This design was run with modified .lib files in place of the original ASAP7 PDK's. Gate delays, capacitances and power were changed (see the excerpt below), so these are not the results of the original ASAP7. The PDK's .lef, .gds and wire RC files are unchanged.

===== src/rtl/dvp_pkg.sv =====
// Shared types and constants for the DVP transmit source.
// Holds the frame FSM encoding, colour-bar palette and byte order.
package dvp_pkg;

  typedef enum logic [2:0] {
    ST_IDLE,
    ST_VSYNC,
    ST_VBACK,
    ST_ACTIVE,
    ST_VFRONT
  } dvp_state_e;

  localparam logic [15:0] BAR_WHITE   = 16'hFFFF;
  localparam logic [15:0] BAR_YELLOW  = 16'hFFE0;
  localparam logic [15:0] BAR_CYAN    = 16'h07FF;
  localparam logic [15:0] BAR_GREEN   = 16'h07E0;
  localparam logic [15:0] BAR_MAGENTA = 16'hF81F;
  localparam logic [15:0] BAR_RED     = 16'hF800;
  localparam logic [15:0] BAR_BLUE    = 16'h001F;
  localparam logic [15:0] BAR_BLACK   = 16'h0000;

  localparam bit HIGH_BYTE_FIRST = 1'b1;

  function automatic logic [15:0] bar_colour(
    input logic [2:0] idx
  );
    logic [15:0] c;
    unique case (idx)
      3'd0: c = BAR_WHITE;
      3'd1: c = BAR_YELLOW;
      3'd2: c = BAR_CYAN;
      3'd3: c = BAR_GREEN;
      3'd4: c = BAR_MAGENTA;
      3'd5: c = BAR_RED;
      3'd6: c = BAR_BLUE;
      default: c = BAR_BLACK;
    endcase
    return c;
  endfunction

endpackage


===== src/rtl/dvp_tx_timing.sv =====
// Pixel-clock phase, beat/line counters and frame FSM.
// The *_nxt outputs are the values that take effect at the next update edge.
module dvp_tx_timing
  import dvp_pkg::*;
#(
  parameter int H_ACTIVE    = 640,
  parameter int H_BLANK     = 144,
  parameter int V_ACTIVE    = 480,
  parameter int VSYNC_LINES = 4,
  parameter int V_BACK      = 16,
  parameter int V_FRONT     = 8,
  localparam int LINE_BEATS = 2*H_ACTIVE + H_BLANK,
  localparam int BW         = $clog2(LINE_BEATS)
) (
  input  logic          clk_i,
  input  logic          resetn_i,
  input  logic          enable_i,
  output logic          pclk_o,
  output logic          upd_o,
  output dvp_state_e    state_nxt_o,
  output logic [BW-1:0] beat_nxt_o
);

  localparam int FRAME_LINES =
    VSYNC_LINES + V_BACK + V_ACTIVE + V_FRONT;
  localparam int LW = $clog2(FRAME_LINES);

  localparam logic [BW-1:0] BEAT_LAST =
    BW'(LINE_BEATS - 1);
  localparam logic [LW-1:0] LINE_LAST =
    LW'(FRAME_LINES - 1);
  localparam logic [LW-1:0] L_VBACK =
    LW'(VSYNC_LINES);
  localparam logic [LW-1:0] L_ACT =
    LW'(VSYNC_LINES + V_BACK);
  localparam logic [LW-1:0] L_VFRONT =
    LW'(VSYNC_LINES + V_BACK + V_ACTIVE);

  logic          phase_q;
  dvp_state_e    state_q, state_d;
  logic [BW-1:0] beat_q, beat_d;
  logic [LW-1:0] line_q, line_d;

  always_comb begin
    state_d = state_q;
    beat_d  = beat_q;
    line_d  = line_q;
    if (state_q == ST_IDLE) begin
      beat_d = '0;
      line_d = '0;
      if (enable_i) state_d = ST_VSYNC;
    end else if (beat_q != BEAT_LAST) begin
      beat_d = beat_q + 1'b1;
    end else begin
      beat_d = '0;
      if (line_q == LINE_LAST) begin
        line_d  = '0;
        state_d = enable_i ? ST_VSYNC : ST_IDLE;
      end else begin
        line_d = line_q + 1'b1;
        unique case (1'b1)
          (line_d == L_VBACK):  state_d = ST_VBACK;
          (line_d == L_ACT):    state_d = ST_ACTIVE;
          (line_d == L_VFRONT): state_d = ST_VFRONT;
          default:              state_d = state_q;
        endcase
      end
    end
  end

  always_ff @(posedge clk_i or negedge resetn_i) begin
    if (!resetn_i) begin
      phase_q <= 1'b0;
      state_q <= ST_IDLE;
      beat_q  <= '0;
      line_q  <= '0;
    end else begin
      phase_q <= ~phase_q;
      if (phase_q) begin
        state_q <= state_d;
        beat_q  <= beat_d;
        line_q  <= line_d;
      end
    end
  end

  assign pclk_o      = phase_q;
  assign upd_o       = phase_q;
  assign state_nxt_o = state_d;
  assign beat_nxt_o  = beat_d;

endmodule


===== src/rtl/dvp_tx_source.sv =====
// DVP camera-bus generator: stream or colour-bar pixels,
// serialised as RGB565 half-pixels on a clk/2 pixel clock.
module dvp_tx_source
  import dvp_pkg::*;
#(
  parameter int DATA_WIDTH  = 8,
  parameter int PIXEL_WIDTH = 16,
  parameter int H_ACTIVE    = 640,
  parameter int V_ACTIVE    = 480,
  parameter int H_BLANK     = 144,
  parameter int VSYNC_LINES = 4,
  parameter int V_BACK      = 16,
  parameter int V_FRONT     = 8
) (
  input  logic                   clk_i,
  input  logic                   resetn_i,
  input  logic                   enable_i,
  input  logic                   pattern_en_i,
  input  logic [PIXEL_WIDTH-1:0] pixel_data_i,
  input  logic                   pixel_valid_i,
  output logic                   pixel_ready_o,
  output logic                   cam_pclk_o,
  output logic                   cam_vsync_o,
  output logic                   cam_href_o,
  output logic [DATA_WIDTH-1:0]  cam_half_pixel_o,
  output logic                   frame_start_o,
  output logic                   underflow_o
);

  localparam int BW = $clog2(2*H_ACTIVE + H_BLANK);
  localparam logic [BW-1:0] ACT_BEATS = BW'(2*H_ACTIVE);
  localparam int BAR_W = H_ACTIVE / 8;
  localparam int CW = (BAR_W > 1) ? $clog2(BAR_W) : 1;
  localparam logic [CW-1:0] BAR_LAST = CW'(BAR_W - 1);

  logic          upd;
  dvp_state_e    state_nxt;
  logic [BW-1:0] beat_nxt;
  logic          act_nxt, even_nxt;

  logic                   ready_q, vsync_q, href_q;
  logic                   fs_q, uf_q, pattern_q;
  logic [DATA_WIDTH-1:0]  half_q;
  logic [PIXEL_WIDTH-1:0] pix_q, pix_d;
  logic [CW-1:0]          bar_cnt_q;
  logic [2:0]             bar_idx_q;
  logic [DATA_WIDTH-1:0]  first_b, second_b;

  dvp_tx_timing #(
    .H_ACTIVE    (H_ACTIVE),
    .H_BLANK     (H_BLANK),
    .V_ACTIVE    (V_ACTIVE),
    .VSYNC_LINES (VSYNC_LINES),
    .V_BACK      (V_BACK),
    .V_FRONT     (V_FRONT)
  ) u_timing (
    .clk_i       (clk_i),
    .resetn_i    (resetn_i),
    .enable_i    (enable_i),
    .pclk_o      (cam_pclk_o),
    .upd_o       (upd),
    .state_nxt_o (state_nxt),
    .beat_nxt_o  (beat_nxt)
  );

  assign act_nxt  = (state_nxt == ST_ACTIVE) &&
                    (beat_nxt < ACT_BEATS);
  assign even_nxt = act_nxt && !beat_nxt[0];

  always_comb begin
    pix_d = '0;
    if (pattern_q)
      pix_d = PIXEL_WIDTH'(bar_colour(bar_idx_q));
    else if (pixel_valid_i)
      pix_d = pixel_data_i;
  end

  assign first_b  = HIGH_BYTE_FIRST ?
                    pix_d[PIXEL_WIDTH-1 -: DATA_WIDTH] :
                    pix_d[DATA_WIDTH-1:0];
  assign second_b = HIGH_BYTE_FIRST ?
                    pix_q[DATA_WIDTH-1:0] :
                    pix_q[PIXEL_WIDTH-1 -: DATA_WIDTH];

  always_ff @(posedge clk_i or negedge resetn_i) begin
    if (!resetn_i) begin
      ready_q   <= 1'b0;
      vsync_q   <= 1'b0;
      href_q    <= 1'b0;
      fs_q      <= 1'b0;
      uf_q      <= 1'b0;
      pattern_q <= 1'b0;
      half_q    <= '0;
      pix_q     <= '0;
      bar_cnt_q <= '0;
      bar_idx_q <= '0;
    end else begin
      // counters are frozen between update edges, so the
      // upcoming beat is already known one cycle early
      ready_q <= !upd && even_nxt && !pattern_q;
      fs_q    <= 1'b0;
      if (upd) begin
        vsync_q <= (state_nxt == ST_VSYNC);
        href_q  <= act_nxt;
        if (state_nxt == ST_VSYNC && !vsync_q) begin
          fs_q      <= 1'b1;
          pattern_q <= pattern_en_i;
        end
        if (!act_nxt) begin
          half_q    <= '0;
          bar_cnt_q <= '0;
          bar_idx_q <= '0;
        end else if (even_nxt) begin
          pix_q  <= pix_d;
          half_q <= first_b;
          if (!pattern_q && !pixel_valid_i)
            uf_q <= 1'b1;
          if (bar_cnt_q == BAR_LAST) begin
            bar_cnt_q <= '0;
            bar_idx_q <= bar_idx_q + 3'd1;
          end else begin
            bar_cnt_q <= bar_cnt_q + 1'b1;
          end
        end else begin
          half_q <= second_b;
        end
      end
    end
  end

  assign pixel_ready_o    = ready_q;
  assign cam_vsync_o      = vsync_q;
  assign cam_href_o       = href_q;
  assign cam_half_pixel_o = half_q;
  assign frame_start_o    = fs_q;
  assign underflow_o      = uf_q;

endmodule


===== config.mk =====
export PLATFORM = asap7
export DESIGN_NAME = dvp_tx_source
export DESIGN_NICKNAME = d
export VERILOG_FILES = /design/src/rtl/dvp_pkg.sv /design/src/rtl/dvp_tx_timing.sv /design/src/rtl/dvp_tx_source.sv
export SDC_FILE = /design/constraint.sdc
export NUM_CORES = 1
export LEC_CHECK = 0
export ABC_CLOCK_PERIOD_IN_PS = 870
export BUFFER_PORTS_ARGS = -buffer_cell BUFx4_ASAP7_75t_R
export CAP_MARGIN = 10
export CORE_ASPECT_RATIO = 1.1
export CORE_UTILIZATION = 25
export CORNER = WC
export DETAILED_ROUTE_END_ITERATION = 10
export HOLD_SLACK_MARGIN = 3.0
export PLACE_DENSITY = 0.44
export REMOVE_ABC_BUFFERS = 1
export SLEW_MARGIN = 10
export SYNTH_ARGS = -nofsm -noshare
export SYNTH_HDL_FRONTEND = slang
export SYNTH_HIERARCHICAL = 1
export SYNTH_MINIMUM_KEEP_SIZE = 0
export SYNTH_SLANG_ARGS = --single-unit
export WC_NLDM_LIB_FILES = /design/modified/asap7sc7p5t_AO_RVT_SS_nldm_211120.lib /design/modified/asap7sc7p5t_INVBUF_RVT_SS_nldm_220122.lib /design/modified/asap7sc7p5t_OA_RVT_SS_nldm_211120.lib /design/modified/asap7sc7p5t_SIMPLE_RVT_SS_nldm_211120.lib /design/modified/asap7sc7p5t_SEQ_RVT_SS_nldm_220123.lib

===== constraint.sdc =====
# times in ps, capacitances in fF
create_clock -name clk_i -period 870 [get_ports clk_i]
set_clock_uncertainty 10 [all_clocks]
set_input_delay 43.5 -clock clk_i [delete_from_list [all_inputs] [get_ports clk_i]]
set_output_delay 43.5 -clock clk_i [all_outputs]
set_load 1 [all_outputs]

===== asap7_excerpts/config.mk =====
# From asap7/config.mk (excerpt)
# The design's config.mk overrides what is set with ?=.
export DONT_USE_CELLS          = *x1p*_ASAP7* *xp*_ASAP7*
export DONT_USE_CELLS          += SDF* ICG*
export PLACE_DENSITY ?= 0.60
export MIN_ROUTING_LAYER       ?= M2
export MIN_CLK_ROUTING_LAYER   ?= M4
export MAX_ROUTING_LAYER       ?= M7

===== asap7_excerpts/tech.lef =====
# From asap7/lef/asap7_tech_1x_201209.lef (excerpt)
LAYER M2
  TYPE ROUTING ;
  DIRECTION HORIZONTAL ;
  WIDTH 0.018 ;
  PITCH 0.045 0.036 ;
END M2
LAYER M3
  TYPE ROUTING ;
  DIRECTION VERTICAL ;
  PITCH 0.036 ;
  WIDTH 0.018 ;
END M3
LAYER M4
  TYPE ROUTING ;
  DIRECTION HORIZONTAL ;
  PITCH 0.048 ;
  WIDTH 0.024 ;
END M4
LAYER M5
  TYPE ROUTING ;
  DIRECTION VERTICAL ;
  PITCH 0.048 ;
  WIDTH 0.024 ;
END M5
LAYER M6
  TYPE ROUTING ;
  DIRECTION HORIZONTAL ;
  PITCH 0.064 ;
  WIDTH 0.032 ;
END M6
LAYER M7
  TYPE ROUTING ;
  DIRECTION VERTICAL ;
  PITCH 0.064 ;
  WIDTH 0.032 ;
  TYPE ROUTING ;
  DIRECTION VERTICAL ;
END M7
# From asap7/lef/asap7sc7p5t_28_R_1x_220121a.lef (excerpt)
SITE asap7sc7p5t
  CLASS CORE ;
  SIZE 0.054 BY 0.270 ;
END asap7sc7p5t

===== asap7_excerpts/setRC.tcl =====
# From asap7/setRC.tcl (excerpt)
# kohm/um and fF/um, for estimates until the routed wires are extracted.
set_layer_rc -layer M2 -resistance 4.62311E-02 -capacitance 1.84542E-01
set_layer_rc -layer M3 -resistance 3.63251E-02 -capacitance 1.53955E-01
set_layer_rc -layer M4 -resistance 2.03083E-02 -capacitance 1.89434E-01
set_layer_rc -layer M5 -resistance 1.93005E-02 -capacitance 1.71593E-01
set_layer_rc -layer M6 -resistance 1.18619E-02 -capacitance 1.76146E-01
set_layer_rc -layer M7 -resistance 1.25311E-02 -capacitance 1.47030E-01
set_wire_rc -signal -resistance 3.23151E-02 -capacitance 1.73323E-01
set_wire_rc -clock -resistance 5.13971E-02 -capacitance 1.44549E-01

===== asap7_excerpts/modified/cells.lib =====
/* modified .lib (not the original values) */
/* Excerpt of the modified library that the flow read. It holds, for a selection of cell families,
   the type with the most instances after synthesis of run 1. Some cells of the worst setup path
   after layout of run 1 are included. Delay tables are given for some arcs of that path, cut to the
   rows and columns near its slews and loads. Where several tables fit an arc's edges, the slowest
   sets its delay; tables that set no delay on this path are left out. Further tables are examples,
   with their first few index points only. Units and nominal conditions, the same in each file, are
   given once. Other cells, attributes and tables are omitted. */
/* /design/modified/asap7sc7p5t_AO_RVT_SS_nldm_211120.lib (modified) */
library (asap7sc7p5t_AO_RVT_SS_nldm_211120) {
  delay_model : table_lookup;
  capacitive_load_unit (1,ff);
  leakage_power_unit : "1pW";
  time_unit : "1ps";
  voltage_unit : "1V";
  nom_voltage : 0.63;
  lu_table_template (delay_template_7x7_x1) {
    variable_1 : input_net_transition;
    variable_2 : total_output_net_capacitance;
  }
  power_lut_template (power_template_7x7_x1) {
    variable_1 : input_transition_time;
    variable_2 : total_output_net_capacitance;
  }
  cell (AO21x1_ASAP7_75t_R) {
    area : 0.08748;
    leakage_power () {
      value : 1308.37;
    }
    pin (Y) {
      direction : output;
      function : "(A1 * A2) + (B)";
      max_capacitance : 46.08;
      timing () {
        related_pin : "A1";
        timing_sense : positive_unate;
        timing_type : combinational;
        cell_rise (delay_template_7x7_x1) {
          index_1 ("5, 10");
          index_2 ("0.72, 1.44, 2.88");
          values ( \
            "15.4542, 18.7427, 24.8015", \
            "16.245, 19.5355, 25.5934" \
          );
        }
      }
      internal_power () {
        related_pin : "B";
        when : "(!A1 * !A2)";
        rise_power (power_template_7x7_x1) {
          index_1 ("5, 10");
          index_2 ("0.72, 1.44, 2.88");
          values ( \
            "0.0495404, 0.0511656, 0.0524076", \
            "0.0481054, 0.0497935, 0.0511528" \
          );
        }
      }
    }
    pin (A1) {
      direction : input;
      capacitance : 0.473346;
      rise_capacitance : 0.473346;
      fall_capacitance : 0.466495;
    }
    pin (A2) {
      direction : input;
      capacitance : 0.485992;
      rise_capacitance : 0.485773;
      fall_capacitance : 0.485992;
    }
    pin (B) {
      direction : input;
      capacitance : 0.48681;
      rise_capacitance : 0.483314;
      fall_capacitance : 0.48681;
    }
  }
}
/* /design/modified/asap7sc7p5t_INVBUF_RVT_SS_nldm_220122.lib (modified) */
library (asap7sc7p5t_INVBUF_RVT_SS_nldm_211120) {
  lu_table_template (delay_template_7x7_x1) {
    variable_1 : input_net_transition;
    variable_2 : total_output_net_capacitance;
  }
  cell (BUFx2_ASAP7_75t_R) {
    area : 0.0729;
    leakage_power () {
      value : 1621.87;
    }
    pin (Y) {
      direction : output;
      function : "A";
      max_capacitance : 92.16;
    }
    pin (A) {
      direction : input;
      capacitance : 0.420395;
      rise_capacitance : 0.420395;
      fall_capacitance : 0.420291;
    }
  }
  cell (BUFx3_ASAP7_75t_R) {
    area : 0.08748;
    pin (Y) {
      direction : output;
      function : "A";
      max_capacitance : 92.16;
      timing () {
        related_pin : "A";
        timing_sense : positive_unate;
        timing_type : combinational;
        cell_fall (delay_template_7x7_x1) {
          index_1 ("80, 160");
          index_2 ("5.76, 11.52");
          values ( \
            "48.6578, 57.3447", \
            "61.213, 70.1298" \
          );
        }
      }
    }
    pin (A) {
      direction : input;
      capacitance : 0.487797;
      rise_capacitance : 0.487754;
      fall_capacitance : 0.487797;
    }
  }
  cell (INVx1_ASAP7_75t_R) {
    area : 0.04374;
    leakage_power () {
      value : 523.297;
    }
    pin (Y) {
      direction : output;
      function : "!A";
      max_capacitance : 46.08;
      timing () {
        related_pin : "A";
        timing_sense : negative_unate;
        timing_type : combinational;
        cell_rise (delay_template_7x7_x1) {
          index_1 ("5, 10");
          index_2 ("0.72, 1.44, 2.88");
          values ( \
            "7.55138, 11.1137, 18.1478", \
            "8.89618, 12.4831, 19.5252" \
          );
        }
      }
    }
    pin (A) {
      direction : input;
      capacitance : 0.463013;
      rise_capacitance : 0.463013;
      fall_capacitance : 0.46249;
    }
  }
}
/* /design/modified/asap7sc7p5t_OA_RVT_SS_nldm_211120.lib (modified) */
library (asap7sc7p5t_OA_RVT_SS_nldm_211120) {
  lu_table_template (delay_template_7x7_x1) {
    variable_1 : input_net_transition;
    variable_2 : total_output_net_capacitance;
  }
  cell (OA21x2_ASAP7_75t_R) {
    area : 0.10206;
    leakage_power () {
      value : 1896.72;
    }
    pin (Y) {
      direction : output;
      function : "(A1 * B) + (A2 * B)";
      max_capacitance : 92.16;
      timing () {
        related_pin : "B";
        timing_sense : positive_unate;
        timing_type : combinational;
        when : "(A1 * !A2)";
        cell_rise (delay_template_7x7_x1) {
          index_1 ("20, 40");
          index_2 ("1.44, 2.88, 5.76");
          values ( \
            "38.057, 44.3143, 55.2588", \
            "43.4025, 49.6561, 60.5988" \
          );
        }
      }
    }
    pin (A1) {
      direction : input;
      capacitance : 0.436054;
      rise_capacitance : 0.432081;
      fall_capacitance : 0.436054;
    }
    pin (A2) {
      direction : input;
      capacitance : 0.461485;
      rise_capacitance : 0.461485;
      fall_capacitance : 0.460823;
    }
    pin (B) {
      direction : input;
      capacitance : 0.451867;
      rise_capacitance : 0.451867;
      fall_capacitance : 0.446715;
    }
  }
}
/* /design/modified/asap7sc7p5t_SIMPLE_RVT_SS_nldm_211120.lib (modified) */
library (asap7sc7p5t_SIMPLE_RVT_SS_nldm_211120) {
  lu_table_template (delay_template_7x7_x1) {
    variable_1 : input_net_transition;
    variable_2 : total_output_net_capacitance;
  }
  power_lut_template (power_template_7x7_x1) {
    variable_1 : input_transition_time;
    variable_2 : total_output_net_capacitance;
  }
  cell (AND2x2_ASAP7_75t_R) {
    area : 0.08748;
    pin (Y) {
      direction : output;
      function : "(A * B)";
      max_capacitance : 92.16;
      timing () {
        related_pin : "A";
        timing_sense : positive_unate;
        timing_type : combinational;
        cell_fall (delay_template_7x7_x1) {
          index_1 ("20, 40, 80");
          index_2 ("1.44, 2.88");
          values ( \
            "39.441, 44.8103", \
            "47.8119, 53.1611", \
            "61.5174, 67.1319" \
          );
        }
      }
    }
    pin (A) {
      direction : input;
      capacitance : 0.465396;
      rise_capacitance : 0.465396;
      fall_capacitance : 0.45464;
    }
    pin (B) {
      direction : input;
      capacitance : 0.510004;
      rise_capacitance : 0.509484;
      fall_capacitance : 0.510004;
    }
  }
  cell (AND3x1_ASAP7_75t_R) {
    area : 0.08748;
    leakage_power () {
      value : 2050.61;
    }
    pin (Y) {
      direction : output;
      function : "(A * B * C)";
      max_capacitance : 46.08;
    }
    pin (A) {
      direction : input;
      capacitance : 0.570615;
      rise_capacitance : 0.568928;
      fall_capacitance : 0.570615;
    }
    pin (B) {
      direction : input;
      capacitance : 0.531578;
      rise_capacitance : 0.531578;
      fall_capacitance : 0.522063;
    }
    pin (C) {
      direction : input;
      capacitance : 0.530757;
      rise_capacitance : 0.530757;
      fall_capacitance : 0.519403;
    }
  }
  cell (NAND2x1_ASAP7_75t_R) {
    area : 0.08748;
    leakage_power () {
      value : 805.721;
    }
    pin (Y) {
      direction : output;
      function : "(!A) + (!B)";
      max_capacitance : 46.08;
      timing () {
        related_pin : "B";
        timing_sense : negative_unate;
        timing_type : combinational;
        cell_rise (delay_template_7x7_x1) {
          index_1 ("20, 40, 80");
          index_2 ("0.72, 1.44");
          values ( \
            "15.0913, 19.1949", \
            "19.8707, 25.2734", \
            "26.4649, 33.8085" \
          );
        }
      }
      internal_power () {
        related_pin : "B";
        rise_power (power_template_7x7_x1) {
          index_1 ("5, 10");
          index_2 ("0.72, 1.44");
          values ( \
            "0.10219, 0.105387", \
            "0.0979935, 0.101996" \
          );
        }
      }
    }
    pin (A) {
      direction : input;
      capacitance : 0.776915;
      rise_capacitance : 0.776915;
      fall_capacitance : 0.749633;
    }
    pin (B) {
      direction : input;
      capacitance : 0.776533;
      rise_capacitance : 0.776456;
      fall_capacitance : 0.776533;
    }
  }
  cell (NOR2x1_ASAP7_75t_R) {
    area : 0.08748;
    leakage_power () {
      value : 2055.85;
    }
    pin (Y) {
      direction : output;
      function : "(!A * !B)";
      max_capacitance : 46.08;
      timing () {
        related_pin : "A";
        timing_sense : negative_unate;
        timing_type : combinational;
        cell_rise (delay_template_7x7_x1) {
          index_1 ("5, 10, 20");
          index_2 ("0.72, 1.44, 2.88");
          values ( \
            "9.4824, 12.6445, 18.8996", \
            "10.5922, 13.7778, 20.0586", \
            "12.5135, 15.7228, 22.0419" \
          );
        }
      }
    }
    pin (A) {
      direction : input;
      capacitance : 0.846185;
      rise_capacitance : 0.821783;
      fall_capacitance : 0.846185;
    }
    pin (B) {
      direction : input;
      capacitance : 0.860089;
      rise_capacitance : 0.860089;
      fall_capacitance : 0.858538;
    }
  }
  cell (OR3x1_ASAP7_75t_R) {
    area : 0.08748;
    leakage_power () {
      value : 1826.64;
    }
    pin (Y) {
      direction : output;
      function : "(A) + (B) + (C)";
      max_capacitance : 46.08;
    }
    pin (A) {
      direction : input;
      capacitance : 0.46131;
      rise_capacitance : 0.46131;
      fall_capacitance : 0.460689;
    }
    pin (B) {
      direction : input;
      capacitance : 0.429159;
      rise_capacitance : 0.42362;
      fall_capacitance : 0.429159;
    }
    pin (C) {
      direction : input;
      capacitance : 0.429596;
      rise_capacitance : 0.422092;
      fall_capacitance : 0.429596;
    }
  }
  cell (OR5x1_ASAP7_75t_R) {
    area : 0.11664;
    pin (Y) {
      direction : output;
      function : "(A) + (B) + (C) + (D) + (E)";
      max_capacitance : 46.08;
      timing () {
        related_pin : "B";
        timing_sense : positive_unate;
        timing_type : combinational;
        cell_fall (delay_template_7x7_x1) {
          index_1 ("40, 80, 160, 320");
          index_2 ("0.72, 1.44");
          values ( \
            "78.8207, 86.8243", \
            "87.803, 95.8196", \
            "100.574, 108.849", \
            "121.015, 129.813" \
          );
        }
      }
    }
    pin (A) {
      direction : input;
      capacitance : 0.405769;
      rise_capacitance : 0.405769;
      fall_capacitance : 0.40402;
    }
    pin (B) {
      direction : input;
      capacitance : 0.365181;
      rise_capacitance : 0.359943;
      fall_capacitance : 0.365181;
    }
    pin (C) {
      direction : input;
      capacitance : 0.363883;
      rise_capacitance : 0.357064;
      fall_capacitance : 0.363883;
    }
    pin (D) {
      direction : input;
      capacitance : 0.364958;
      rise_capacitance : 0.356926;
      fall_capacitance : 0.364958;
    }
    pin (E) {
      direction : input;
      capacitance : 0.396203;
      rise_capacitance : 0.38734;
      fall_capacitance : 0.396203;
    }
  }
  cell (TIEHIx1_ASAP7_75t_R) {
    area : 0.04374;
    leakage_power () {
      value : 1.19623;
    }
    pin (H) {
      direction : output;
      function : "1";
    }
  }
  cell (XNOR2x2_ASAP7_75t_R) {
    area : 0.16038;
    leakage_power () {
      value : 4165.55;
    }
    pin (Y) {
      direction : output;
      function : "(A * B) + (!A * !B)";
      max_capacitance : 92.16;
      timing () {
        related_pin : "A";
        timing_sense : positive_unate;
        timing_type : combinational;
        when : "B";
        cell_rise (delay_template_7x7_x1) {
          index_1 ("5, 10, 20");
          index_2 ("1.44, 2.88");
          values ( \
            "24.8139, 29.3934", \
            "25.8437, 30.4248", \
            "27.8734, 32.446" \
          );
        }
      }
    }
    pin (A) {
      direction : input;
      capacitance : 0.947301;
      rise_capacitance : 0.946446;
      fall_capacitance : 0.947301;
    }
    pin (B) {
      direction : input;
      capacitance : 0.901731;
      rise_capacitance : 0.901731;
      fall_capacitance : 0.81233;
    }
  }
}
/* /design/modified/asap7sc7p5t_SEQ_RVT_SS_nldm_220123.lib (modified) */
library (asap7sc7p5t_SEQ_RVT_SS_nldm_220123) {
  lu_table_template (delay_template_7x7) {
    variable_1 : input_net_transition;
    variable_2 : total_output_net_capacitance;
  }
  power_lut_template (passive_power_template_7x1) {
    variable_1 : input_transition_time;
  }
  cell (DFFASRHQNx1_ASAP7_75t_R) {
    area : 0.37908;
    leakage_power () {
      value : 3684.04;
    }
    pin (QN) {
      direction : output;
      function : "IQN";
      max_capacitance : 46.08;
      timing () {
        related_pin : "CLK";
        timing_sense : non_unate;
        timing_type : rising_edge;
        cell_fall (delay_template_7x7) {
          index_1 ("20, 40, 80");
          index_2 ("2.88, 5.76, 11.52");
          values ( \
            "109.433, 129.978, 162.66", \
            "116.347, 136.878, 169.595", \
            "127.4, 147.952, 180.674" \
          );
        }
      }
    }
    pin (CLK) {
      direction : input;
      capacitance : 0.512099;
      rise_capacitance : 0.512099;
      fall_capacitance : 0.511407;
      internal_power () {
        when : "(!D * !RESETN * !SETN * !QN)";
        rise_power (passive_power_template_7x1) {
          index_1 ("5, 10, 20");
          values ( \
            "0.197409, 0.195947, 0.193632" \
          );
        }
      }
    }
    pin (D) {
      direction : input;
      capacitance : 0.622817;
      rise_capacitance : 0.622817;
      fall_capacitance : 0.615598;
    }
    pin (RESETN) {
      direction : input;
      capacitance : 0.830749;
      rise_capacitance : 0.830749;
      fall_capacitance : 0.827258;
    }
    pin (SETN) {
      direction : input;
      capacitance : 1.21116;
      rise_capacitance : 1.21116;
      fall_capacitance : 1.21056;
    }
    ff (IQN,IQNN) {
      clear : "!SETN";
      clocked_on : "CLK";
      next_state : "!D";
      preset : "!RESETN";
    }
  }
}

(results with the modified .lib)
After elaboration in Yosys (flattened, before gate mapping)
Index checks and enable logic that the tools add are counted.

Bits in registers: 56. Output and inout bits: 14. Logic and storage cells: 80.

Add/sub/neg operators: 4. Magnitude comparators: 1. Eq/ne operators: 17. Mux-type cells: 24. Bitwise logic cells: 1. Reductions and logical operators: 19.

Operator list (count): $pmux W16 S7 (1); $mux W16 (2); $mux W9 (3); $mux W11 (2); $mux W3 (7); $mux W7 (3); $eq A9 B9 Y1 const B (2); $mux W8 (2); $add A11 B1 Y11 const B (1); $lt A11 B11 Y1 const B (1); $ne A11 B11 Y1 const B (1); $add A9 B1 Y9 const B (1); $eq A3 B2 Y1 const B (3); $eq A3 B3 Y1 const B (3); $eq A9 B3 Y1 const B (1); $eq A9 B5 Y1 const B (1); $pmux W3 S3 (1); $add A7 B1 Y7 const B (1); $eq A7 B7 Y1 const B (1); $eq A3 B1 Y1 const B (2); $logic_and A1 B1 Y1 (6); $logic_not A3 Y1 (2); $ne A2 B1 Y1 const B (3); $reduce_and A2 Y1 (3); 6 further kinds (13).

Depth between registers and ports, before layout
Gate-level depths: netlist of run 1.

Depth after elaboration: 11. Depth in mapped cells: 13. Gate-level depth less buffers: 9.

By module
The synthesis of run 1 kept the hierarchy.

Modules (own cells, without submodules): dvp_tx_source (instances 1, cells each 198, area an instance 26.754 um^2, sequential area each 12.131 um^2); dvp_tx_timing (instances 1, cells each 180, area an instance 24.159 um^2, sequential area each 9.098 um^2).

Worst setup path before layout of run 1
OpenSTA, ideal clock, no wires.

Kind: register -> register. From: register u_timing.beat_q[1]. To: register bar_cnt_q[5]. Library setup time: 35.5 ps. Arrival: 633.7 ps. Required time: 824.5 ps. Setup slack: 190.7 ps. Cell stages (with the launch flop): 11. Buffers on the path: 2. Cell sequence: DFFASRHQNx1 -> OR4x1 -> BUFx6f -> OR5x1 -> AND2x2 -> AND3x1 -> OA21x2 -> OR5x1 -> BUFx6f -> OR3x1 -> AOI21x1.

Cells in the longest elaborated chain, start to end: 8. Elaborated cells between the ends (all ways): 14. Classes of those cells: add/sub (1); order compare (1); eq/ne (3); mux (5); reduce/logical (4).

RTL lines: start, declared (line dvp_tx_timing.sv:41) `logic [BW-1:0] beat_q, beat_d;`; start signal, assigned (line dvp_tx_timing.sv:81) `beat_q <= beat_d;`; $add A11 B1 Y11 / $ne A11 B11 Y1 (equally long branches) (line dvp_tx_timing.sv:53, dvp_tx_timing.sv:52); $mux W11 * (line dvp_tx_timing.sv:52) `end else if (beat_q != BEAT_LAST) begin`; $mux W11 * (line dvp_tx_timing.sv:48) `if (state_q == ST_IDLE) begin`; via beat_nxt[9] (line dvp_tx_source.sv:38) `logic [BW-1:0] beat_nxt;`; $lt A11 B11 Y1 * (line dvp_tx_source.sv:67) `(beat_nxt < ACT_BEATS);`; $logic_and A1 B1 Y1 * (line dvp_tx_source.sv:66) `assign act_nxt = (state_nxt == ST_ACTIVE) &&`; $logic_and A1 B1 Y1 (line dvp_tx_source.sv:68) `assign even_nxt = act_nxt && !beat_nxt[0];`; $ne A2 B1 Y1 (no line); $reduce_and A2 Y1 (no line); end signal, assigned (line dvp_tx_source.sv:122) `bar_cnt_q <= bar_cnt_q + 1'b1;`; end, declared (line dvp_tx_source.sv:45) `logic [CW-1:0] bar_cnt_q;`.

Mark *: on every way through the listed nets, which the timed path passes. The rest lies on a longest branch. A chain may end at the register's enable or synchronous reset.

Worst setup path after layout of run 1
From: register u_timing.beat_q[1]. To: register pix_q[1].

Cells in the longest elaborated chain, start to end: 7. Elaborated cells between the ends (all ways): 12. Classes of those cells: add/sub (1); order compare (1); eq/ne (2); mux (4); reduce/logical (4).

RTL lines: $add A11 B1 Y11 / $ne A11 B11 Y1 (equally long branches) (line dvp_tx_timing.sv:53, dvp_tx_timing.sv:52); $mux W11 * (line dvp_tx_timing.sv:52); $mux W11 * (line dvp_tx_timing.sv:48); via beat_nxt[9] (line dvp_tx_source.sv:38); $lt A11 B11 Y1 * (line dvp_tx_source.sv:67); $logic_and A1 B1 Y1 * (line dvp_tx_source.sv:66); $logic_and A1 B1 Y1 (line dvp_tx_source.sv:68); $reduce_and A3 Y1 (no line) *; end signal, assigned (line dvp_tx_source.sv:114) `pix_q <= pix_d;`; end, declared (line dvp_tx_source.sv:44) `logic [PIXEL_WIDTH-1:0] pix_q, pix_d;`.

Marked as above.

Use of the excerpt's cells after synthesis of run 1
Cells by type: DFFASRHQNx1 (count 56, total area 21.228 um^2); AO21x1 (count 40, total area 3.499 um^2); INVx1 (count 38, total area 1.662 um^2); NAND2x1 (count 29, total area 2.537 um^2); NOR2x1 (count 26, total area 2.274 um^2); AND3x1 (count 22, total area 1.925 um^2); BUFx2 (count 21, total area 1.531 um^2); OA21x2 (count 18, total area 1.837 um^2); OR3x1 (count 17, total area 1.487 um^2); AND2x2 (count 9, total area 0.787 um^2); OR5x1 (count 7, total area 0.816 um^2); XNOR2x2 (count 3, total area 0.481 um^2); BUFx3 (count 2, total area 0.175 um^2); TIEHIx1 (count 2, total area 0.087 um^2); other types (21) (count 88, total area 10.585 um^2); total (count 378, total area 50.913 um^2).

Worst setup path after layout of run 1, arc by arc
With extracted wires. A load is pins plus wire; the timer also models wire resistance, so a delay can differ from the table's value at that load.

Kind: register -> register. Launch clock arrival: 75.5 ps.

Arc by arc: DFFASRHQNx1 (pins CLK to QN, edge in and out rise to fall, wire delay to the input 0.0 ps, input transition 45.3 ps, output load 3.75 fF, cell delay 123.9 ps); OR4x1 (pins B to Y, edge in and out fall to fall, wire delay to the input 0.1 ps, input transition 69.9 ps, output load 5.38 fF, cell delay 109.5 ps); OR5x1 (pins B to Y, edge in and out fall to fall, wire delay to the input 0.6 ps, input transition 80.7 ps, output load 1.26 fF, cell delay 93.9 ps); AND2x2 (pins A to Y, edge in and out fall to fall, wire delay to the input 0.1 ps, input transition 36.8 ps, output load 2.59 fF, cell delay 50.7 ps); AND3x1 (pins A to Y, edge in and out fall to fall, wire delay to the input 0.2 ps, input transition 28.6 ps, output load 2.08 fF, cell delay 39.9 ps); OA21x2 (pins A1 to Y, edge in and out fall to fall, wire delay to the input 0.2 ps, input transition 29.9 ps, output load 1.13 fF, cell delay 44.4 ps); OR5x1 (pins D to Y, edge in and out fall to fall, wire delay to the input 0.1 ps, input transition 17.4 ps, output load 11.31 fF, cell delay 155.4 ps); BUFx3 (pins A to Y, edge in and out fall to fall, wire delay to the input 1.9 ps, input transition 154.6 ps, output load 6.94 fF, cell delay 61.8 ps); NAND2x1 (pins B to Y, edge in and out fall to rise, wire delay to the input 1.1 ps, input transition 31.1 ps, output load 0.58 fF, cell delay 16.8 ps); OA21x2 (pins B to Y, edge in and out rise to rise, wire delay to the input 0.0 ps, input transition 24.3 ps, output load 0.77 fF, cell delay 36.3 ps).

Arrival: 812.5 ps. Required time: 910.0 ps. Setup slack: 97.5 ps.

(results with the modified .lib)
==> reports/metrics.yaml, run 1 <==
status: "complete, no violations"
rows: 55
wirelength_um: 1027
drc: 0
synth_area_um2: 50.83
routedWlPerCell_um: 1.834
postLayoutCoreUtil_pct: 29.02
drv_slew: 0
route.m4.wl_um: 59
cts_setup_buffers: 0
critPathSlowestCell: "OR5x1"
initial_core_util_pct: 25.25
maxCapViolCount: 0
fin_crit_sh_pct: 88.80
ys_warn_count: 33
routed_via_density: 6.379
hold_path.class: "input port to asynchronous set/reset pin"
required_ps: 910
cts_num_sinks: 56
critPathArrivalTime_ps: 812
syn2layout_area_growth_pct: 14.92
gp_congestion: 0.5282
detail-route-antenna-nets: 0
setup.worst_path.class: "register to register"
clock_path_buffers: 2
diodes: 0
dpl.hpwl_um: 715.1
clock.fmax_mhz: 1294
ff_latch_area_um2: 21.23
io_buffers: 34
path_max_fanout: 15
fillers: 953
leakage_nw: 605.7
clk_pin_slew_ps: 45
dieArea_um2: 264.4
vias: 3572
slowest_delay_ps: 155
end_kind: "register"
relSlewSlack_pct: 35.87
setup_tns_ps: 0
core_um2: 201.3
drtPass1Iterations: 3
grt_overflow: 0
grt_pass1_vias: 3345
crit_buf_inv: 1
ctsResizeCount: 0
period_needed_ps: 772.5
setup_viol: 0
syn_avg_cell_area_um2: 0.1348
drive_gt1_share_pct: 23.11
final_nets: 471
wl_m3_um: 513
cts_made_buffers: 5
synth_cells: 377
die_y_um: 16.95
ctsHoldBuffers: 5
drt-m2-wl_um: 433
drt_iter0_markers: 70
die_w_um: 15.59
start_kind: "register"
hold_viol: 0
irDropWorstVdd_mv: 0.5819
grt_max_degree: 57
cp_cell_sequence: "OR4x1 > OR5x1 > AND2x2 > AND3x1 > OA21x2 > OR5x1 > BUFx3 > NAND2x1 > OA21x2"
htree_levels: 2
io-pin-count: 35
tightest_slew_ps: 205.2
rsz0062_at_grt: "false"
clkLatencyLatePin_ps: 76
top_layer: "M5"
p_per_area_nw_per_um2: 1682
grt_first_pass_wirelength_um: 1661
instances_no_fill: 560
clock_tree.root_cell: "BUFx4"
grt_usage_pct: 4.846
multi_input_area_um2: 24.86
critPathTopFamily: "simple AND/OR/NAND/NOR gates"
cts_tree: "built"
dp_cells: 548
[placed cells by master, fill, tap and decap left out, drive strengths merged]
cell,count
DFFASRHQN,56
TIEHI,56
BUF,49
AO21,41
INV,40
NAND2,29
NOR2,25
AND3,23
OA21,18
OR3,18
OAI21,11
OR4,11
AND2,9
OR2,9
OA211,8
OR5,7
AOI21,7
OAI22,6
AO32,6
AND4,5
AO22,5
XNOR2,3
AOI211,2
AND5,2
AOI22,1
NOR3,1
AO31,1
XOR2,1
[layer usage]
layer  track usage (%)  vias up
M5               1.228        0
M2               11.09     2027
M4               1.334       15
M7                   0        -
M1                   -     1389
M6                   0        0
M3               9.953      141
[path summary, 6_finish.rpt]
check	from	end	cells past startpoint	slack [ps]
max reg2reg	u_timing/beat_q[1]$_DFFE_PN0P_	pix_q[1]$_DFFE_PN0P_	9	97
min reg2reg	underflow_o$_DFFE_PN0P_	underflow_o$_DFFE_PN0P_	1	65
min in group clk_i	pixel_data_i[0]	pix_q[0]$_DFFE_PN0P_	3	11
min	resetn_i	cam_half_pixel_o[0]$_DFFE_PN0P_	2	7
max in group asynchronous	resetn_i	cam_vsync_o$_DFFE_PN0P_	2	788
max	u_timing/beat_q[1]$_DFFE_PN0P_	pix_q[1]$_DFFE_PN0P_	9	97
[per-stage QoR]
step / power, mW / setup slack (ps) / hold WS, ps / cell area, um2
global placement: 0.07226 / 114.7 / 66.49 / 57.33
detailed placement: 0.07222 / 107.9 / 66.22 / 57.33
CTS: 0.09974 / 96.81 / 7.657 / 58.41
global route: 0.1035 / 69.34 / 6.107 / 58.41
finish: 0.09822 / 97.47 / 6.803 / 58.41
floorplan: 0.06522 / 44.62 / 5.252 / 50.20
[power breakdown]
group	leakage, nW	switching, mW	internal [mW]
logic	487	0.0163	0.0100
registers	109	0.00437	0.0398
clock network	9.71	0.0217	0.00534
[registers in the layout, summed over array words and instances, names as in the netlist]
register / count
u_timing/beat_q: 11
u_timing/line_q: 9
cam_half_pixel_o: 8
pix_q: 8
bar_cnt_q: 7
bar_idx_q: 3
u_timing/state_q: 3
cam_href_o: 1
cam_vsync_o: 1
frame_start_o: 1
pattern_q: 1
pixel_ready_o: 1
u_timing/pclk_o: 1
underflow_o: 1
[cell type report]
type	count	share of cell area, %
multi-input combinational	249	42.56
tie	56	4.194
clock inverter	2	0.3495
tap	110	5.492
clock buffer	5	0.8737
timing repair buffer	44	7.314
inverter	38	2.871
sequential	56	36.35
Note: power is estimated with default switching activity, not from simulation.
==> run 2: changes to the inputs <==
Settings changed: ABC_CLOCK_PERIOD_IN_PS 870 to 820, CORE_ASPECT_RATIO 1.1 to 0.75.
Clock period 870 ps to 820 ps, I/O delays scaled along.
(results with the modified .lib)
==> reports/metrics.yaml, run 2 (synthesis gave the netlist of run 1 again) <==
status: "complete, but fails checks"
violations: "hold timing"
placed_area_um2: 56.83  # -0.86%
tightest_slew_ps: 257.7  # +52.45 ps
syn2layout_area_growth_pct: 14.57
cts_made_buffers: 5  # unchanged
clkPwrFrac_pct: 28.9  # +1.3 points
ctsHoldBuffers: 5  # unchanged
fin_crit_sh_pct: 91.25  # +2.5 points
drv_slew: 0  # unchanged
gp_congestion: 0.5351  # +1.3%
routed_via_density: 6.594  # +3.4%
setup.worst_path.class: "register to register"
wirelength_um: 1013  # -1.4%
drtPass1Iterations: 4  # +1
initial_core_util_pct: 25.48  # +0.23 points
required_ps: 863  # -47 ps
top_register: "u_timing/beat_q"
period_needed_ps: 748.3  # -24.24 ps
hold_viol: 14  # +14
die_w_um: 18.46  # +18%
setup_viol: 0  # unchanged
reg_top3: "u_timing/beat_q x11, u_timing/line_q x9"
combPwrFrac_pct: 27.0  # -0.3 points
path_max_fanout: 16  # +1
end_kind: "register"
vias: 3594  # +0.62%
clock_path_buffers: 2  # unchanged
drive_gt1_share_pct: 23.96  # +0.84 points
dieArea_um2: 264.9  # +0.21%
rows: 45  # -18%
clock_tree.root_cell: "BUFx4"
diodes: 0  # unchanged
grt_usage_pct: 4.756  # -0.090 points
htree_levels: 2  # unchanged
io-pin-count: 35  # unchanged
r2r-end: "pix_q[2]$_DFFE_PN0P_"
drc: 0  # unchanged
routedWlPerCell_um: 1.859  # +1.4%
detail-route-antenna-nets: 0  # unchanged
whs_ps: -11.41  # -18.21 ps
postLayoutCellArea_um2: 58.23  # -0.30%
switching_share_pct: 43.70  # +0.55 points
cts_num_sinks: 56  # unchanged
ctsResizeCount: 0  # unchanged
final_cell_mix: "56 x DFFASRHQNx1, 56 x TIEHIx1, 40 x AO21x1, 39 x BUFx4, 37 x INVx1"
relSlewSlack_pct: 19.48  # -16 points
drt-m2-wl_um: 473  # +9.2%
leakage_nw: 610.7  # +0.82%
final_nets: 475  # +0.85%
irDropWorstVdd_mv: 0.6804  # +17%
p_switching_mw: 0.04657  # +9.9%
io_buffers: 34  # unchanged
dpl.hpwl_um: 708.2  # -0.96%
grt_pass1_vias: 3284  # -1.8%
core_um2: 199.5  # -0.91%
internal_power_mw: 0.05939  # +7.5%
cts_setup_buffers: 0  # unchanged
grt_overflow: 0  # unchanged
grt_max_degree: 57  # unchanged
clock.fmax_mhz: 1336  # +3.2%
power_frac_seq_pct: 44.2  # -0.9 points
r2r_start: "u_timing/beat_q[1]$_DFFE_PN0P_"
rrSetupSlack_ps: 72  # -26 ps
largest_reg_flops: 11  # unchanged
instances_no_fill: 545  # -2.7%
wl_m3_um: 453  # -12%
r2r_cells: 9  # unchanged
route.m4.wl_um: 53  # -10%
drt_iter0_markers: 81  # +16%
cts_tree: "built"
dp_cells: 529  # -3.5%
setup_tns_ps: 0  # unchanged
clkLatencyLatePin_ps: 78  # about the same
die_y_um: 14.35  # -15%
clk_pin_slew_ps: 46  # about the same
critPathArrivalTime_ps: 791  # -22 ps
p_per_area_nw_per_um2: 1830  # +8.8%
maxCapViolCount: 0  # unchanged
rsz0062_at_grt: "false"
start_kind: "register"
hold_path.class: "input port to asynchronous set/reset pin"
grt_first_pass_wirelength_um: 1641  # -1.2%
-- run 2: cell type report --
| class | count | area (um2) |
|---|---|---|
| inverters | 38 | 1.677 |
| flip-flops and latches | 56 | 21.23 |
| well taps | 90 | 2.624 |
| clock inverters | 3 | 0.3062 |
| tie cells | 56 | 2.449 |
| multi-input cells | 249 | 24.86 |
| repair buffers | 48 | 4.578 |
| fillers | 941 | 141.2 |
| clock buffers | 5 | 0.5103 |
-- run 2: power by group through the flow --
stage,logic [mW],registers (mW),clock network [mW]
2_1_floorplan,0.0210,0.0481,0
3_5_place_dp,0.0287,0.0484,0
4_1_cts,0.0290,0.0471,0.0316
5_1_grt,0.0311,0.0475,0.0336
6_report,0.0287,0.0471,0.0307
3_3_place_gp,0.0288,0.0484,0
-- run 2: worst max path at each step --
stage | slack [ps] | from | cells past startpoint | endpoint
floorplan | -5 | u_timing/beat_q[0]$_DFFE_PN0P_ | 8 | bar_cnt_q[2]$_DFFE_PN0P_
global placement | 93 | u_timing/beat_q[1]$_DFFE_PN0P_ | 10 | pix_q[0]$_DFFE_PN0P_
detailed placement | 83 | u_timing/beat_q[1]$_DFFE_PN0P_ | 9 | pix_q[6]$_DFFE_PN0P_
CTS | 73 | u_timing/beat_q[1]$_DFFE_PN0P_ | 9 | pix_q[6]$_DFFE_PN0P_
global route | 48 | u_timing/beat_q[1]$_DFFE_PN0P_ | 9 | pix_q[2]$_DFFE_PN0P_
finish | 72 | u_timing/beat_q[1]$_DFFE_PN0P_ | 9 | pix_q[2]$_DFFE_PN0P_
-- run 2: per-stage QoR --
| stage | hold WS, ps | power, mW | util, % | setup WS [ps] |
|---|---|---|---|---|
| finish | -11.41 | 0.1066 | 29.20 | 71.71 |
| CTS | 5.185 | 0.1077 | 29.09 | 72.66 |
| global route | 3.070 | 0.1122 | 29.20 | 47.59 |
| floorplan | 2.752 | 0.06917 | - | -5.383 |
| detailed placement | 63.19 | 0.07712 | 28.49 | 82.76 |
| global placement | 63.79 | 0.07725 | 28.49 | 93.45 |
-- run 2: routing by layer --
metal / share of wire (%) / track usage, % / vias to the layer above
M2: 47 / 12.29 / 2047
M3: 45 / 8.232 / 123
M7: 0 / 0 / -
M6: 0 / 0 / 0
M4: 5.2 / 1.203 / 24
M5: 3.4 / 1.703 / 2
M1: - / - / 1398
-- run 2: critical path, stage by stage, from the launching register on --
cell and delay (ps):
DFFASRHQNx1 124, OR4x1 109, OR5x1 92, AND2x2 50
AND3x1 40, OA21x2 46, OR5x1 132, BUFx3 61
NAND2x1 20, OA21x2 36
==> run 3: changes to the inputs <==
Settings changed: RECOVER_POWER from default to 50.
(results with the modified .lib)
==> reports/metrics.yaml, run 3 (synthesis gave the netlist of run 1 again) <==
status: "complete, but fails checks"
violations: "slew limit"
clock_tree.root_cell: "BUFx4"
drt_iter0_markers: 81  # unchanged
clk_pin_slew_ps: 46  # about the same
ctsResizeCount: 0  # unchanged
drive_gt1_share_pct: 23.96  # unchanged
cts_tree: "built"
power_frac_seq_pct: 44.2  # about the same
multi_input_area_um2: 24.86  # unchanged
setup_tns_ps: 0  # unchanged
clkPwrFrac_pct: 28.8  # about the same
whs_ps: 7.193  # +18.60 ps
critPathArrivalTime_ps: 791  # about the same
cp-startpoint: "u_timing/beat_q[1]$_DFFE_PN0P_"
r2r_cells: 9  # unchanged
slowest_delay_ps: 132  # about the same
cts_num_sinks: 56  # unchanged
irDropWorstVdd_mv: 0.6804  # about the same
combPwrFrac_pct: 26.9  # about the same
setup_viol: 0  # unchanged
required_ps: 863  # about the same
core_um2: 199.5  # unchanged
drtPass1Iterations: 4  # unchanged
grt_usage_pct: 4.756  # unchanged
maxCapViolCount: 0  # unchanged
placed_area_um2: 56.83  # unchanged
vias: 3594  # unchanged
routed_via_density: 6.594  # unchanged
final_nets: 475  # unchanged
detail-route-antenna-nets: 0  # unchanged
switching_share_pct: 43.69  # about the same
diodes: 0  # unchanged
postLayoutCoreUtil_pct: 29.18  # about the same
gp_congestion: 0.5351  # unchanged
grt_max_degree: 57  # unchanged
hold_path.class: "input port to register"
leakage_nw: 610.1  # about the same
grt_pass1_vias: 3284  # unchanged
rsz0062_at_grt: "false"
initial_core_util_pct: 25.48  # unchanged
drv_slew: 57  # +57
r2r_start: "u_timing/beat_q[1]$_DFFE_PN0P_"
fin_crit_sh_pct: 91.25  # unchanged
critPathSlowestCell: "OR5x1"
internal_power_mw: 0.05940  # about the same
ctsHoldBuffers: 5  # unchanged
io_buffers: 34  # unchanged
postLayoutCellArea_um2: 58.20  # about the same
p_total_mw: 0.1066  # about the same
period_needed_ps: 748.3  # unchanged
worst_slack_ps: 71.71  # unchanged
p_per_area_nw_per_um2: 1831  # about the same
io-pin-count: 35  # unchanged
p_switching_mw: 0.04657  # about the same
clock_path_buffers: 2  # unchanged
instances_no_fill: 545  # unchanged
start_kind: "register"
die_y_um: 14.35  # unchanged
dpl.hpwl_um: 708.2  # unchanged
final_cell_mix: "56 x DFFASRHQNx1, 56 x TIEHIx1, 40 x AO21x1, 38 x BUFx4, 37 x INVx1"
clkLatencyLatePin_ps: 78  # about the same
rows: 45  # unchanged
top_register: "u_timing/beat_q"
die_w_um: 18.46  # unchanged
cp_cell_sequence: "OR4x1 > OR5x1 > AND2x2 > AND3x1 > OA21x2 > OR5x1 > BUFx3 > NAND2x1 > OA21x2"
rrSetupSlack_ps: 72  # about the same
place_ws_ps: 82.76  # unchanged
clock.fmax_mhz: 1336  # unchanged
r2r-end: "pix_q[2]$_DFFE_PN0P_"
wirelength_um: 1013  # unchanged
end_kind: "register"
dieArea_um2: 264.9  # unchanged
setup.worst_path.class: "register to register"
endpoint: "pix_q[2]$_DFFE_PN0P_"
syn2layout_area_growth_pct: 14.52  # about the same
drc: 0  # unchanged
dp_cells: 529  # unchanged
grt_first_pass_wirelength_um: 1641  # unchanged
cts_made_buffers: 5  # unchanged
largest_reg_flops: 11  # unchanged
fillers: 941  # unchanged
grt_overflow: 0  # unchanged
hold_viol: 0  # -14
ff_latch_area_um2: 21.23  # unchanged
relSlewSlack_pct: -31.23  # -51 points
path_max_fanout: 16  # unchanged
routedWlPerCell_um: 1.859  # unchanged
tightest_slew_ps: 419.9  # +162.3 ps
reg_top3: "u_timing/beat_q x11, u_timing/line_q x9"
htree_levels: 2  # unchanged
cts_setup_buffers: 0  # unchanged
-- run 3: changes by cell type in the layout (fill, tap and decap cells not counted) --
cell,before,now
BUFx4,39,38
BUFx2,8,9
-- run 3: metal layers --
layer | up-vias | GRT usage [%] | routed length (um)
M1 | 1398 | - | -
M2 | 2047 | 12.29 | 473
M3 | 123 | 8.232 | 453
M4 | 24 | 1.203 | 53
M5 | 2 | 1.703 | 34
M6 | 0 | 0 | 0
M7 | - | 0 | 0
-- run 3: cell type report --
| cell class | instances | area share (%) |
|---|---|---|
| repair buffers | 48 | 7.816 |
| flip-flops and latches | 56 | 36.47 |
| multi-input cells | 249 | 42.71 |
| clock buffers | 5 | 0.8768 |
| tie cells | 56 | 4.208 |
| clock inverters | 3 | 0.5261 |
| well taps | 90 | 4.509 |
| inverters | 38 | 2.881 |
-- run 3: how the worst min path moves through the flow --
| stage | from | to | slack [ps] | cells after the start |
|---|---|---|---|---|
| after floorplan | resetn_i | bar_cnt_q[0]$_DFFE_PN0P_ | 3 | 0 |
| after global placement | pattern_en_i | pattern_q$_DFFE_PN0P_ | 64 | 2 |
| after detailed placement | pattern_en_i | pattern_q$_DFFE_PN0P_ | 63 | 2 |
| after CTS | pixel_data_i[2] | pix_q[2]$_DFFE_PN0P_ | 5 | 3 |
| after global routing | pixel_data_i[4] | pix_q[4]$_DFFE_PN0P_ | 3 | 3 |
| final | pixel_data_i[4] | pix_q[4]$_DFFE_PN0P_ | 7 | 3 |
-- run 3: worst max-delay path, delay by kind of cell, from the launching register on --
family                 cells  cell delay (ps)
AO/OA/AOI/OAI              2               82
flip-flops                 1              124
buffers and inverters      1               61
AND/OR/NAND/NOR            6              442
-- run 3: power groups by stage --
stage	sequential [mW]	combinational [mW]	clock, mW
after floorplan	0.0481	0.0210	0
after global placement	0.0484	0.0288	0
after detailed placement	0.0484	0.0287	0
after CTS	0.0471	0.0290	0.0316
after global routing	0.0476	0.0311	0.0336
final	0.0471	0.0287	0.0307
